**config.mk**
```make
export PLATFORM = ihp-sg13g2
export DESIGN_NAME = eeg_band_power_detector_flat
export DESIGN_NICKNAME = d
export VERILOG_FILES = /design/src/rtl/eeg_band_power_detector_if.sv /design/src/rtl/eeg_band_power_detector.sv /design/src/flat_wrapper.sv
export SDC_FILE = /design/constraint.sdc
export NUM_CORES = 1
export LEC_CHECK = 0
export ABC_AREA = 1
export BUFFER_PORTS_ARGS = -buffer_cell sg13g2_buf_2
export CAP_MARGIN = 15
export CORE_MARGIN = 24
export CORE_UTILIZATION = 65
export CTS_BUF_LIST = sg13g2_buf_8
export CTS_CLUSTER_DIAMETER = 100
export DETAILED_ROUTE_END_ITERATION = 10
export GPL_TIMING_DRIVEN = 0
export PLACE_DENSITY = 0.83
export SYNTH_ARGS = -nofsm -noshare
export SYNTH_HDL_FRONTEND = slang
export SYNTH_SLANG_ARGS = --single-unit
```
**constraint.sdc**
```tcl
create_clock -name clk -period 3.76 [get_ports clk]
set_input_delay 0.188 -clock clk [delete_from_list [all_inputs] [get_ports clk]]
set_output_delay 0.188 -clock clk [all_outputs]
set_load 0.03 [all_outputs]
```
**src/rtl/eeg_band_power_detector_if.sv**
```systemverilog
// Sample stream in, windowed power and burst-event status out.
// master drives samples/threshold/clear; slave is the detector.
interface eeg_band_power_detector_if;
  logic               valid;
  logic signed [15:0] x_in;
  logic        [31:0] thresh;
  logic               clear;
  logic        [31:0] power_out;
  logic               power_valid;
  logic               event_pulse;
  logic               event_active;
  logic        [1:0]  state_dbg;

  modport master (
    output valid, x_in, thresh, clear,
    input  power_out, power_valid, event_pulse, event_active, state_dbg
  );

  modport slave (
    input  valid, x_in, thresh, clear,
    output power_out, power_valid, event_pulse, event_active, state_dbg
  );
endinterface

```
**src/rtl/eeg_band_power_detector.sv**
```systemverilog
// Windowed mean-square power of an EEG sample stream with a hold-off burst detector.
// power_valid two clocks after a window's last sample; 1 sample/clk, no backpressure.
module eeg_band_power_detector #(
  parameter int WIN_LOG2     = 6,
  parameter int HOLD_WINDOWS = 4,
  parameter int ACC_W        = 40
) (
  input  logic                       clk,
  input  logic                       rst_n,
  eeg_band_power_detector_if.slave   bus
);
  localparam logic [1:0] ARMED  = 2'd0;
  localparam logic [1:0] ACTIVE = 2'd1;
  localparam logic [1:0] HOLD   = 2'd2;

  logic signed [31:0]     prod;
  logic        [31:0]     sq_r;
  logic                   sq_v;
  logic [ACC_W-1:0]       acc;
  logic [ACC_W-1:0]       acc_nxt;
  logic [WIN_LOG2-1:0]    smp_cnt;
  logic [31:0]            power_r;
  logic                   pv_r;
  logic                   pv;
  logic                   hot;
  logic [1:0]             state;
  logic [7:0]             hold_cnt;

  assign prod    = bus.x_in * bus.x_in;
  assign acc_nxt = acc + ACC_W'(sq_r);
  // A clear in the strobe cycle suppresses the result and any event it would raise.
  assign pv      = pv_r & ~bus.clear;
  assign hot     = power_r > bus.thresh;

  always_ff @(posedge clk or negedge rst_n) begin
    if (!rst_n) begin
      sq_r <= '0;
      sq_v <= 1'b0;
    end else if (bus.clear) begin
      sq_v <= 1'b0;
    end else begin
      sq_v <= bus.valid;
      if (bus.valid) sq_r <= prod;
    end
  end

  always_ff @(posedge clk or negedge rst_n) begin
    if (!rst_n) begin
      acc     <= '0;
      smp_cnt <= '0;
      power_r <= '0;
      pv_r    <= 1'b0;
    end else if (bus.clear) begin
      acc     <= '0;
      smp_cnt <= '0;
      power_r <= '0;
      pv_r    <= 1'b0;
    end else begin
      pv_r <= 1'b0;
      if (sq_v) begin
        smp_cnt <= smp_cnt + 1'b1;
        if (&smp_cnt) begin
          power_r <= 32'(acc_nxt >> WIN_LOG2);
          acc     <= '0;
          pv_r    <= 1'b1;
        end else begin
          acc <= acc_nxt;
        end
      end
    end
  end

  always_ff @(posedge clk or negedge rst_n) begin
    if (!rst_n) begin
      state    <= ARMED;
      hold_cnt <= '0;
    end else if (bus.clear) begin
      state    <= ARMED;
      hold_cnt <= '0;
    end else if (pv) begin
      case (state)
        ARMED:  if (hot) state <= ACTIVE;
        ACTIVE: if (!hot) begin
                  state    <= HOLD;
                  hold_cnt <= 8'(HOLD_WINDOWS);
                end
        HOLD:   if (hot) begin
                  state <= ACTIVE;
                end else if (hold_cnt == 8'd1) begin
                  state    <= ARMED;
                  hold_cnt <= '0;
                end else begin
                  hold_cnt <= hold_cnt - 1'b1;
                end
        default: state <= ARMED;
      endcase
    end
  end

  assign bus.power_out    = power_r;
  assign bus.power_valid  = pv;
  assign bus.event_pulse  = pv & hot & (state == ARMED);
  assign bus.event_active = (state != ARMED);
  assign bus.state_dbg    = state;
endmodule

```
**src/flat_wrapper.sv**
```systemverilog
// flat-port wrapper written by rule: the top's interface ports become plain ports
module eeg_band_power_detector_flat 
#(
  parameter int WIN_LOG2     = 6,
  parameter int HOLD_WINDOWS = 4,
  parameter int ACC_W        = 40
)
  (clk, rst_n, bus_valid, bus_x_in, bus_thresh, bus_clear, bus_power_out, bus_power_valid, bus_event_pulse, bus_event_active, bus_state_dbg);
  eeg_band_power_detector_if bus_i ();
  input  logic clk;
  input  logic rst_n;
  input wire logic [$bits(bus_i.valid)-1:0] bus_valid;
  input wire logic [$bits(bus_i.x_in)-1:0] bus_x_in;
  input wire logic [$bits(bus_i.thresh)-1:0] bus_thresh;
  input wire logic [$bits(bus_i.clear)-1:0] bus_clear;
  output wire logic [$bits(bus_i.power_out)-1:0] bus_power_out;
  output wire logic [$bits(bus_i.power_valid)-1:0] bus_power_valid;
  output wire logic [$bits(bus_i.event_pulse)-1:0] bus_event_pulse;
  output wire logic [$bits(bus_i.event_active)-1:0] bus_event_active;
  output wire logic [$bits(bus_i.state_dbg)-1:0] bus_state_dbg;
  assign bus_i.valid = bus_valid;
  assign bus_i.x_in = bus_x_in;
  assign bus_i.thresh = bus_thresh;
  assign bus_i.clear = bus_clear;
  assign bus_power_out = bus_i.power_out;
  assign bus_power_valid = bus_i.power_valid;
  assign bus_event_pulse = bus_i.event_pulse;
  assign bus_event_active = bus_i.event_active;
  assign bus_state_dbg = bus_i.state_dbg;
  eeg_band_power_detector #(.WIN_LOG2(WIN_LOG2), .HOLD_WINDOWS(HOLD_WINDOWS), .ACC_W(ACC_W)) u_core (.clk(clk), .rst_n(rst_n), .bus(bus_i));
endmodule
```
# Word level (Yosys, flattened, before mapping)
# Index checks and enable logic that the tools add are counted.
[op_classes] add_sub_neg=3 multipliers=1 order_cmp=1 eq_ne=7 mux=25 n_bitwise=4 n_reduce_logical=11
[ops] op="40-bit two-way mux" n=3
[ops] op="32-bit two-way mux" n=3
[ops] op="40-bit by 32-bit adder with 40-bit output" n=1
[ops] op="8-bit two-way mux" n=5
[ops] op="32-bit greater-than comparator" n=1
[ops] op="16-bit by 16-bit multiplier with 32-bit output" n=1
[ops] op="8-bit one-hot mux with 2 select lines" n=1
[ops] op="2-bit two-way mux" n=6
[ops] op="6-bit two-way mux" n=2
[ops] op="8-bit by 1-bit equality test with 1-bit output (second input constant)" n=1
[ops] op="4-bit AND reduction" n=2
[ops] op="2-bit nonzero test" n=4
[ops] op="8-bit by 1-bit subtractor with 8-bit output (second input constant)" n=1
[ops] op="6-bit by 1-bit adder with 6-bit output (second input constant)" n=1
[ops] op="3-bit != test (second input constant)" n=2
[ops] op="2-bit one-hot mux with 3 select lines" n=1
[ops] op="6-bit AND reduction" n=1
[ops] op="1-bit two-way mux" n=4
[ops] op="4-bit by 2-bit != test with 1-bit output (second input constant)" n=1
[ops] op="2-bit AND reduction" n=2
[ops] op="1-bit AND" n=3
[ops] op="3-bit by 2-bit != test with 1-bit output (second input constant)" n=1
[ops] op="3-bit nonzero test" n=1
[ops] op="2-bit by 1-bit equality test with 1-bit output (second input constant)" n=1
[ops] op="3 further kinds" n=3
[totals] ff_bits=122 inputBits=52 out_inout_bits=37 wordCells=60

# Logic depth before layout (Yosys ltp)
# Gate-level depths: netlist of run 1.
[depth] word_depth=6 ltp_mapped=45 mapped_depth_nobuf=43

# Least setup slack after synthesis of run 1
# OpenSTA, ideal clock, no wires.
[synth_timing] path_type="input-to-reg" from="input bus_x_in[15]" to="register u_core.sq_r[29]" setup_time_ps=121 arrival_ps=2823 required_ps=3639 path_slack_ps=816 path_stages=30 path_cell_list="buf_8 -> buf_16 -> buf_16 -> buf_8 -> nand2_1 -> nand2_1 -> nor2b_1 -> xnor2_1 -> xnor2_1 -> xor2_1 -> xnor2_1 -> xnor2_1 -> xor2_1 -> xnor2_1 -> xor2_1 -> a21oi_1 -> xnor2_1 -> xor2_1 -> or2_1 -> buf_2 -> nand2_2 -> nor2_2 -> nor2b_2 -> nand2_2 -> nand2_2 -> nand2_2 -> nand2_2 -> nand3_1 -> nand2_2 -> a21oi_2"
[synth_via] elab_chain_cells=1
[synth_lines] item="start, declared" line_no="flat_wrapper.sv:13" text="input wire logic [$bits(bus_i.x_in)-1:0] bus_x_in;"
[synth_lines] item="16-bit by 16-bit multiplier with 32-bit output" line_no="eeg_band_power_detector.sv:29" text="assign prod = bus.x_in * bus.x_in;"
[synth_lines] item="end signal, assigned" line_no="eeg_band_power_detector.sv:43" text="if (bus.valid) sq_r <= prod;"
[synth_lines] item="end, declared" line_no="eeg_band_power_detector.sv:17" text="logic [31:0] sq_r;"
# Every way passes these cells.
# A chain may end at the register's enable or synchronous reset.

# Worst setup path in the final report of run 1
# Same ends and word-level chain as after synthesis.

==> results of run 1 <==
[registers in the layout, summed over array words and instances (netlist names)]
name / count
u_core.acc: 38
u_core.bus.power_out: 32
u_core.bus.state_dbg: 2
u_core.hold_cnt: 8
u_core.pv_r: 1
u_core.smp_cnt: 6
u_core.sq_r: 30
u_core.sq_v: 1
[cell usage in the layout (no fill, tap or decap), types with 54 or more instances in the layout]
cell type	n
nand2_1	708
inv_1	413
nand3_1	301
nor2_1	289
xnor2_1	244
a21oi_1	225
nand2_2	198
o21ai_1	149
dfrbpq_1	118
buf_1	110
buf_2	106
nand2b_1	80
xor2_1	78
buf_8	73
a22oi_1	54
[final timing paths]
kind | endpoint | slack [ns] | cells after the start
setup / recovery | u_core.sq_r[29] | 0.19 | 34
hold / removal | u_core.sq_r[0] | 0.24 | 4
setup reg to reg | u_core.bus.power_out[31] | 0.46 | 31
hold reg to reg | u_core.smp_cnt[4] | 0.29 | 2
max in group asynchronous | u_core.sq_r[2] | 2.78 | 5
min in group asynchronous | u_core.smp_cnt[4] | 0.30 | 2
[repair_timing]
item / in CTS / in global routing
setup buffers: 0 / 21
resized for setup: 1 / 31
hold endpoints to repair: 0 / 0
pin swaps: 0 / 22
endpoints found under the setup margin: 1 / 11
[area by class of cell]
type                       instances  share of cell area (%)
multi-input combinational       2554                    65.1
sequential                       118                    15.6
inverter                         451                    7.02
buffer                           109                    5.62
timing repair buffer             173                    3.92
clock buffer                      41                    2.61
clock inverter                    10                   0.147
[power groups by stage]
stage	registers, uW	logic [uW]	clock network (uW)
floorplan	2540	6890	0
global placement	2480	8110	0
detailed placement	2490	8410	0
CTS	2490	8440	1220
global route	2530	9560	1280
finish	2490	8610	1210
[worst max-delay path, delay by kind of cell]
| family | cells | cell delay (ns) |
|---|---|---|
| AOI/OAI and AO/OA | 1 | 0.05 |
| buffers and inverters | 8 | 0.77 |
| and+or+nand+nor | 15 | 1.16 |
| xor gates and xnor gates | 10 | 1.50 |
[synth_stat cells, types with 2 or more instances]
cell type  number
buf_8          32
nand2_1       708
nor2b_2         2
xnor2_1       244
a22oi_1        54
buf_4          13
o21ai_1       149
nor4_1          5
nand2_2       198
inv_4          10
nand2b_1       81
nor3_1         17
nor2_2         20
buf_16         17
nor2_1        290
inv_1         404
nand4_1         7
a21oi_2        40
inv_8           2
nand3b_1       18
nand3_1       301
inv_2          35
nor3_2          2
nor2b_1        46
dfrbpq_1      118
and2_1         22
or2_1          10
a21oi_1       230
buf_1          33
a21o_1         10
nand2b_2       14
xor2_1         78
and3_1          3
buf_2          14
[logic make-up after synthesis]
kind of cell,share of synthesized area [%]
mux,0.0525
buf+inv,13.5
simple gates,42.4
xor+xnor,13.5
compound gates,13.7
flops,16.7
[metal layers]
layer / part of all wire (%) / vias to the layer above / GRT usage, %
Metal5: 0.39 / - / 0.152
Metal4: 8.7 / 20 / 1.06
Metal3: 40 / 841 / 17.4
Metal2: 51 / 9095 / 30.7
Metal1: - / 10700 / -
[per-stage QoR]
stage                     hold slack [ns]  cell area [um2]  utilization [%]  total power, uW
after floorplan                     0.265            34500                -             9430
after global placement              0.277            35200             67.3            10600
after detailed placement            0.282            35800             68.5            10900
after CTS                           0.225            36800             70.4            12100
after global routing                0.239            37100             70.9            13400
final                               0.239            37100             70.9            12300
==> results.yml, run 1 <==
outcome:
  outcome: "finished, final reports clean"
worst_setup_path:
  crit_type: "input port to flip-flop"
  end_kind: "flip-flop"
  crit_path_max_incr_delay_ns: 0.19
  reg2reg_from: "u_core.sq_r[0]"
  cp_slowest_cell: "xor2_1"
  crit_required_ns: 3.89
  startpoint: "bus_x_in[15]"
  critical_path.most_common_cell: "xnor2_1"
  worstPathArrival_ns: 3.70
  worstSetupStartpointType: "input port"
  critPathMaxFanout: 8
grt:
  grt_start_max_net_pins: 9
  grt_antenna_before_repair: 0
  grt-ovfl-total: 0
  grt_pass1_vias: 19300
  grtUsageTotal_pct: 12.0
  grt_pass1_wl_um: 115000
die:
  die_w_um: 279
  initial_core_util_pct: 66.1
  ios: 89
  num_rows: 60
  nWellTaps: 0
  die_h_um: 279
  die_area_mm2: 0.0776
  coreArea_mm2: 0.0523
power_and_ir_drop:
  power_density_mw_per_mm2: 332
  seqPwrFrac_pct: 20.2
  p_clk_share_pct: 9.8
  power_frac_comb_pct: 70.0
  p_sw_uw: 5760
  p_leak_uw: 1.17
  p_int_uw: 6550
  vdd_drop_max_uv: 10800
  sw_frac_of_total_pct: 46.8
timing:
  hold_viol_final: 0
  rsz0062_at_grt: "yes"
  fin_crit_ns: 3.57
  final.setup.tns_ns: 0
  setup_ws_ns: 0.192
  max-slew-margin-rel_pct: 84.2
  fmax_ghz: 0.280
  clock_skew_ns: 0.00417
  drv_slew: 0
  drv_fanout: 0
  setup_viol: 0
  tightest_slew_ns: 0.396
  fin_crit_sh_pct: 94.9
clocking:
  root_buffer: "buf_8"
  tritoncts: "built"
  insertion_delay_ns: 0.26
  h-tree-depth: 5
  cts_hold_buf: 0
  clock_sinks: 118
  clockBufferDepth: 3
  cts_made_buffers: 41
  clkTransAtPathRegs_ns: 0.02
yosys:
  syn_area_mm2: 0.0345
  ys_warn_count: 1
  syn_inst: 3232
  synthTopCellsByArea: "dfrbpq_1 17%, nand2_1 15%, xnor2_1 10%"
  synth_top_cell_by_area: "dfrbpq_1"
  synth-seq-area-share_pct: 16.7
  synth-main-ff-cell: "dfrbpq_1"
  yosysUniqueCellTypes: 39
  synth_nets: 3284
  syn_avg_cell_area_um2: 10.7
  netlist.area_leader.share_pct: 16.7
  synth_seq_cells: 118
finish:
  fill_cells: 2719
  antenna_cells: 0
  nets: 3500
  ff_latch_area_mm2: 0.00578
  multi_input_area_mm2: 0.0241
  drive_gt1_share_pct: 15.8
  stdcell_count: 3456
  area_delta_synth_final_pct: 7.28
route:
  wl_metal2_um: 36800
  route.metal4.wl_um: 6300
  drt_wl_total_um: 72600
  ant_nets: 0
  vias: 20700
  wl_metal3_um: 29200
  routedWlPerCell_um: 21.0
  viasPerCell: 5.98
  drc: 0
  drt_iter0_markers: 1328
  dr.pass1.iters: 5
worst_hold_path:
  hp-start: "bus_x_in[0]"
  hold_path_class: "input port to flip-flop"
place:
  port_buffers: 72
  gp_congestion: 0.562
  placed_cells: 3384
  post-place-ws_ns: -0.382
  place_hpwl_um: 61600
flow_run:
  cap_violations: 0
Note: power is estimated with default switching activity, not from simulation.
==> run 2: changes to the inputs <==
GPL_TIMING_DRIVEN = unset   (was 0)
REMOVE_ABC_BUFFERS = 1   (was unset)
==> run 2 against run 1 <==
The flow now finishes with violations (fanout limit); maximum frequency grew 6.1%; utilization decreased by 3.4 points; clock skew up 0.0028 ns; count of clock-buffer cells in the layout is 8 higher; clock power up 17%; cell count fell by 2.2%.
==> results.yml, run 2 (same netlist as run 1, synthesis figures left out) <==
timing:
  max-slew-margin-rel_pct: 79.8
  clock_skew_ns: 0.00698
  fin_crit_sh_pct: 89.5
  final.setup.tns_ns: 0
  fmax_ghz: 0.297
  hold_viol_final: 0
  setup_ws_ns: 0.396
  drv_fanout: 1
  setup_viol: 0
  fin_crit_ns: 3.36
  tightest_slew_ns: 0.507
  drv_slew: 0
  rsz0062_at_grt: "no"
worst_setup_path:
  crit_end: "u_core.sq_r[29]"
  crit_type: "input port to flip-flop"
  r2r_end: "u_core.bus.power_out[31]"
  worstSetupStartpointType: "input port"
  critical_path.most_common_cell: "nand2_2"
  end_kind: "flip-flop"
  ff2ff_path_depth: 30
  worstPathArrival_ns: 3.54
  ff2ff_setup_slack_ns: 0.54
  crit_path_max_incr_delay_ns: 0.20
  cp_slowest_cell: "a21oi_1"
  critPathMaxFanout: 8
  cp.buffers_inverters: 4
  worstSetupPathDepth: 34
  startpoint: "bus_x_in[15]"
  crit_required_ns: 3.93
  reg2reg_from: "u_core.sq_r[0]"
  cp_top_family: "simple AND/OR/NAND/NOR gates"
finish:
  largest_reg_flops: 38
  nets: 3424
  drive_gt1_share_pct: 14.0
  antenna_cells: 0
  fill_cells: 2803
  largest_register: "u_core.acc"
  final_cell_mix: "708 x nand2_1, 414 x inv_1, 301 x nand3_1, 290 x nor2_1, 244 x xnor2_1"
  area_delta_synth_final_pct: 2.16
  layout_commonest_cell: "nand2_1"
clocking:
  clkTransAtPathRegs_ns: 0.02
  insertion_delay_ns: 0.30
  clockBufferDepth: 3
  tritoncts: "built"
  cts_made_buffers: 49
  clock_sinks: 118
  h-tree-depth: 5
  root_buffer: "buf_8"
die:
  ios: 89
  die_area_mm2: 0.0776
  die_h_um: 279
  coreArea_mm2: 0.0523
  die_w_um: 279
  num_rows: 60
  nWellTaps: 0
  initial_core_util_pct: 66.1
grt:
  grtUsageTotal_pct: 11.2
  grt_pass1_wl_um: 109000
  grt-ovfl-total: 0
  grt_pass1_vias: 19100
  grt_antenna_before_repair: 0
  grt_start_max_net_pins: 17
place:
  place_hpwl_um: 57900
  post-place-ws_ns: 0.102
  gp_congestion: 0.557
  port_buffers: 88
route:
  vias: 20200
  viasPerCell: 5.99
  dr.pass1.iters: 5
  ant_nets: 0
  drt_iter0_markers: 1176
  routedWlPerCell_um: 20.1
  drt_wl_total_um: 67800
  drc: 0
outcome:
  violations: "fanout limit"
  outcome: "finished, violations left"
worst_hold_path:
  hold_path_class: "input port to async pin"
power_and_ir_drop:
  p_leak_uw: 1.25
  power_density_mw_per_mm2: 345
  vdd_drop_max_uv: 17100
flow_run:
  cap_violations: 0
==> run 2: cell count changes in the layout (fill, tap and decap cells not counted), moves of 5 or more <==
cell and change:
buf_1 -11, buf_16 -17, a21oi_1 +5, buf_2 -7, buf_8 -24, buf_4 -17, a21oi_2 -5
==> run 2: worst reg2reg max path, delay by kind of cell, from the launching register on <==
family                 cells  stage delay, ns
and+or+nand+nor           23            2.16
AOI/OAI and AO/OA          6            0.69
DFF                        1            0.21
buffers and inverters      1            0.03
==> run 2: per-layer routing <==
layer	track usage (%)	vias up	routed length [um]
Metal1	-	10500	-
Metal2	27.1	8899	33700
Metal3	17.6	780	29100
Metal4	0.911	9	4960
Metal5	0	-	101
==> run 2: worst min path at each step <==
stage	start	endpoint	slack, ns	cells past startpoint
after global placement	u_core.smp_cnt[4]	u_core.smp_cnt[4]	0.27	2
after global routing	rst_n	u_core.bus.state_dbg[1]	0.11	1
after floorplan	bus_clear	u_core.smp_cnt[4]	0.25	1
final	rst_n	u_core.bus.state_dbg[1]	0.13	1
after CTS	rst_n	u_core.bus.state_dbg[0]	0.12	1
after detailed placement	u_core.acc[12]	u_core.acc[12]	0.29	2
==> run 2: power breakdown <==
part	switching, uW	internal (uW)
Combinational	5010	3270
Sequential	219	2280
Clock	447	958
==> run 2: cell type report <==
cell class	count	area [um2]	share of cell area, %
Timing Repair Buffer	198	1620	4.58
Multi-Input combinational cell	2554	24100	68.2
Clock inverter	10	54.4	0.154
Clock buffer	49	1160	3.28
Inverter	451	2600	7.36
Sequential cell	118	5780	16.4
==> run 2: repair_timing <==
item	4_1_cts	5_1_grt
setup buffers	0	1
endpoints found under the setup margin	0	1
resized for setup	0	1
endpoints found under the hold margin	0	0
hold buffers	0	0
==> run 2: metrics by stage <==
step / cell area, um2 / util, % / power [uW] / hold slack (ns) / instances
after detailed placement: 34100 / 65.2 / 10700 / 0.294 / 3320
after CTS: 35300 / 67.5 / 12100 / 0.116 / 3379
after global routing: 35300 / 67.5 / 13200 / 0.105 / 3380
final: 35300 / 67.5 / 12200 / 0.131 / 3380
after floorplan: 32500 / - / 9250 / 0.247 / 3123
after global placement: 34100 / 65.2 / 10400 / 0.273 / 3320
==> run 3: changes to the inputs <==
RECOVER_POWER = 100   (was unset)
==> run 3 against run 2 <==
The run still ends with fanout limit unresolved; maximum frequency shrank 1.1%; design area shrank 0.37%; combinational power shrank 0.5%; via count is essentially flat; wire length shrank 0.17%; largest cell class unchanged; clock skew is essentially flat; register-to-register slack lost 0.15 ns; power shrank 0.43%.
==> results.yml, run 3 (same netlist as run 1, synthesis figures left out) <==
clocking:
  clkTransAtPathRegs_ns: 0.02
  h-tree-depth: 5
  clock_sinks: 118
  insertion_delay_ns: 0.30
  cts_made_buffers: 49
  tritoncts: "built"
  clockBufferDepth: 3
  cts_hold_buf: 0
  root_buffer: "buf_8"
place:
  post-place-ws_ns: 0.102
  gp_congestion: 0.557
  place_hpwl_um: 57900
  port_buffers: 88
timing:
  fin_crit_sh_pct: 90.5
  whs_ns: 0.212
  clock_skew_ns: 0.00735
  setup_viol: 0
  max-slew-margin-rel_pct: 79.8
  tightest_slew_ns: 0.506
  rsz0062_at_grt: "no"
  hold_viol_final: 0
  fmax_ghz: 0.294
  fin_crit_ns: 3.40
  final.setup.tns_ns: 0
  setup_ws_ns: 0.359
  drv_fanout: 1
  drv_slew: 0
worst_setup_path:
  reg2reg_from: "u_core.sq_r[0]"
  worstSetupStartpointType: "input port"
  r2r_end: "u_core.bus.power_out[31]"
  cp_slowest_cell: "nand3_1"
  cp_top_family: "simple AND/OR/NAND/NOR gates"
  worstPathArrival_ns: 3.58
  worstSetupPathDepth: 38
  critPathMaxFanout: 8
  cp.buffers_inverters: 4
  ff2ff_path_depth: 30
  crit_required_ns: 3.94
  ff2ff_setup_slack_ns: 0.39
  crit_type: "input port to flip-flop"
  critical_path.most_common_cell: "nand2_2"
  end_kind: "flip-flop"
  crit_path_max_incr_delay_ns: 0.21
route:
  drt_iter0_markers: 1125
  vias: 20200
  routedWlPerCell_um: 20.0
  viasPerCell: 5.98
  drt_wl_total_um: 67700
  ant_nets: 0
  dr.pass1.iters: 5
  drc: 0
power_and_ir_drop:
  p_sw_uw: 5660
  power_frac_comb_pct: 67.9
  power_density_mw_per_mm2: 345
  sw_frac_of_total_pct: 46.6
  p_int_uw: 6470
  vdd_drop_max_uv: 17100
  p_leak_uw: 1.24
  p_clk_share_pct: 11.6
  seqPwrFrac_pct: 20.5
flow_run:
  cap_violations: 0
grt:
  grt_pass1_wl_um: 109000
  grt_pass1_vias: 19100
  grt_antenna_before_repair: 0
  grt-ovfl-total: 0
  grtUsageTotal_pct: 11.2
  grt_start_max_net_pins: 17
finish:
  largest_register: "u_core.acc"
  layout_commonest_cell: "nand2_1"
  fill_cells: 2834
  nets: 3424
  drive_gt1_share_pct: 12.4
  multi_input_area_mm2: 0.0240
  largest_reg_flops: 38
  final_cell_mix: "715 x nand2_1, 415 x inv_1, 301 x nand3_1, 294 x nor2_1, 244 x xnor2_1"
  antenna_cells: 0
  final_util_pct: 67.3
  area_delta_synth_final_pct: 1.79
  ff_latch_area_mm2: 0.00578
die:
  nWellTaps: 0
  ios: 89
  initial_core_util_pct: 66.1
  die_h_um: 279
  die_area_mm2: 0.0776
  coreArea_mm2: 0.0523
  num_rows: 60
  die_w_um: 279
outcome:
  outcome: "finished, violations left"
  violations: "fanout limit"
worst_hold_path:
  hold_path_class: "input port to async pin"
==> run 3: cell count changes in the layout (fill, tap and decap cells not counted) <==
cell     change
buf_1       +40
buf_2       -40
nand2_1      +7
nand2_2      -7
nor2_1       +4
nor2_2       -4
a21oi_1      +2
a21oi_2      -2
inv_1        +1
inv_4        -1
==> run 3: through the flow <==
step / instance area [um2] / instances / power [uW]
finish: 35200 / 3380 / 12100
global route: 35200 / 3380 / 13200
CTS: 35300 / 3379 / 12100
detailed placement: 34100 / 3320 / 10700
global placement: 34100 / 3320 / 10400
floorplan: 32500 / 3123 / 9250
==> run 3: how the worst max path moves through the flow <==
stage                 startpoint  slack, ns         endpoint
floorplan            bus_x_in[3]       0.76  u_core.sq_r[29]
global placement     bus_x_in[1]       0.20  u_core.sq_r[29]
detailed placement  bus_x_in[15]       0.10  u_core.sq_r[29]
CTS                 bus_x_in[15]       0.41  u_core.sq_r[29]
global route         bus_x_in[2]       0.02  u_core.sq_r[30]
finish               bus_x_in[2]       0.36  u_core.sq_r[27]
==> run 3: timing repair <==
item                                   in CTS  in global routing
setup endpoints to repair                   0                  1
resized for setup                           0                  1
endpoints found under the hold margin       0                  0
setup buffers                               0                  1
==> run 3: worst reg2reg max path: cells and delay by family, from the launching register on <==
| kind | cells | stage delay [ns] |
|---|---|---|
| flip-flops | 1 | 0.21 |
| buffers and inverters | 1 | 0.04 |
| AO/OA/AOI/OAI | 6 | 0.75 |
| AND/OR/NAND/NOR | 23 | 2.24 |
==> run 3: cell type report <==
cell class / instances / area share (%)
multi-input cells: 2554 / 68.3
clock inverters: 10 / 0.155
inverters: 451 / 7.38
clock buffers: 49 / 3.29
repair buffers: 198 / 4.39
flip-flops and latches: 118 / 16.4
==> run 3: power by group through the flow <==
stage | registers [uW] | logic [uW] | clock network, uW
detailed placement | 2500 | 8210 | 0
finish | 2490 | 8240 | 1400
global route | 2530 | 9170 | 1470
floorplan | 2540 | 6710 | 0
global placement | 2480 | 7930 | 0
CTS | 2500 | 8230 | 1410
==> run 3: metal layers <==
metal   wire [um]  GRT usage, %  vias to the layer above  share of wire (%)
Metal3      29000          17.6                      811                 43
Metal1          -             -                    10500                  -
Metal5        118             0                        -               0.17
Metal2      33400          27.1                     8847                 49
Metal4       5180         0.911                       14                7.7
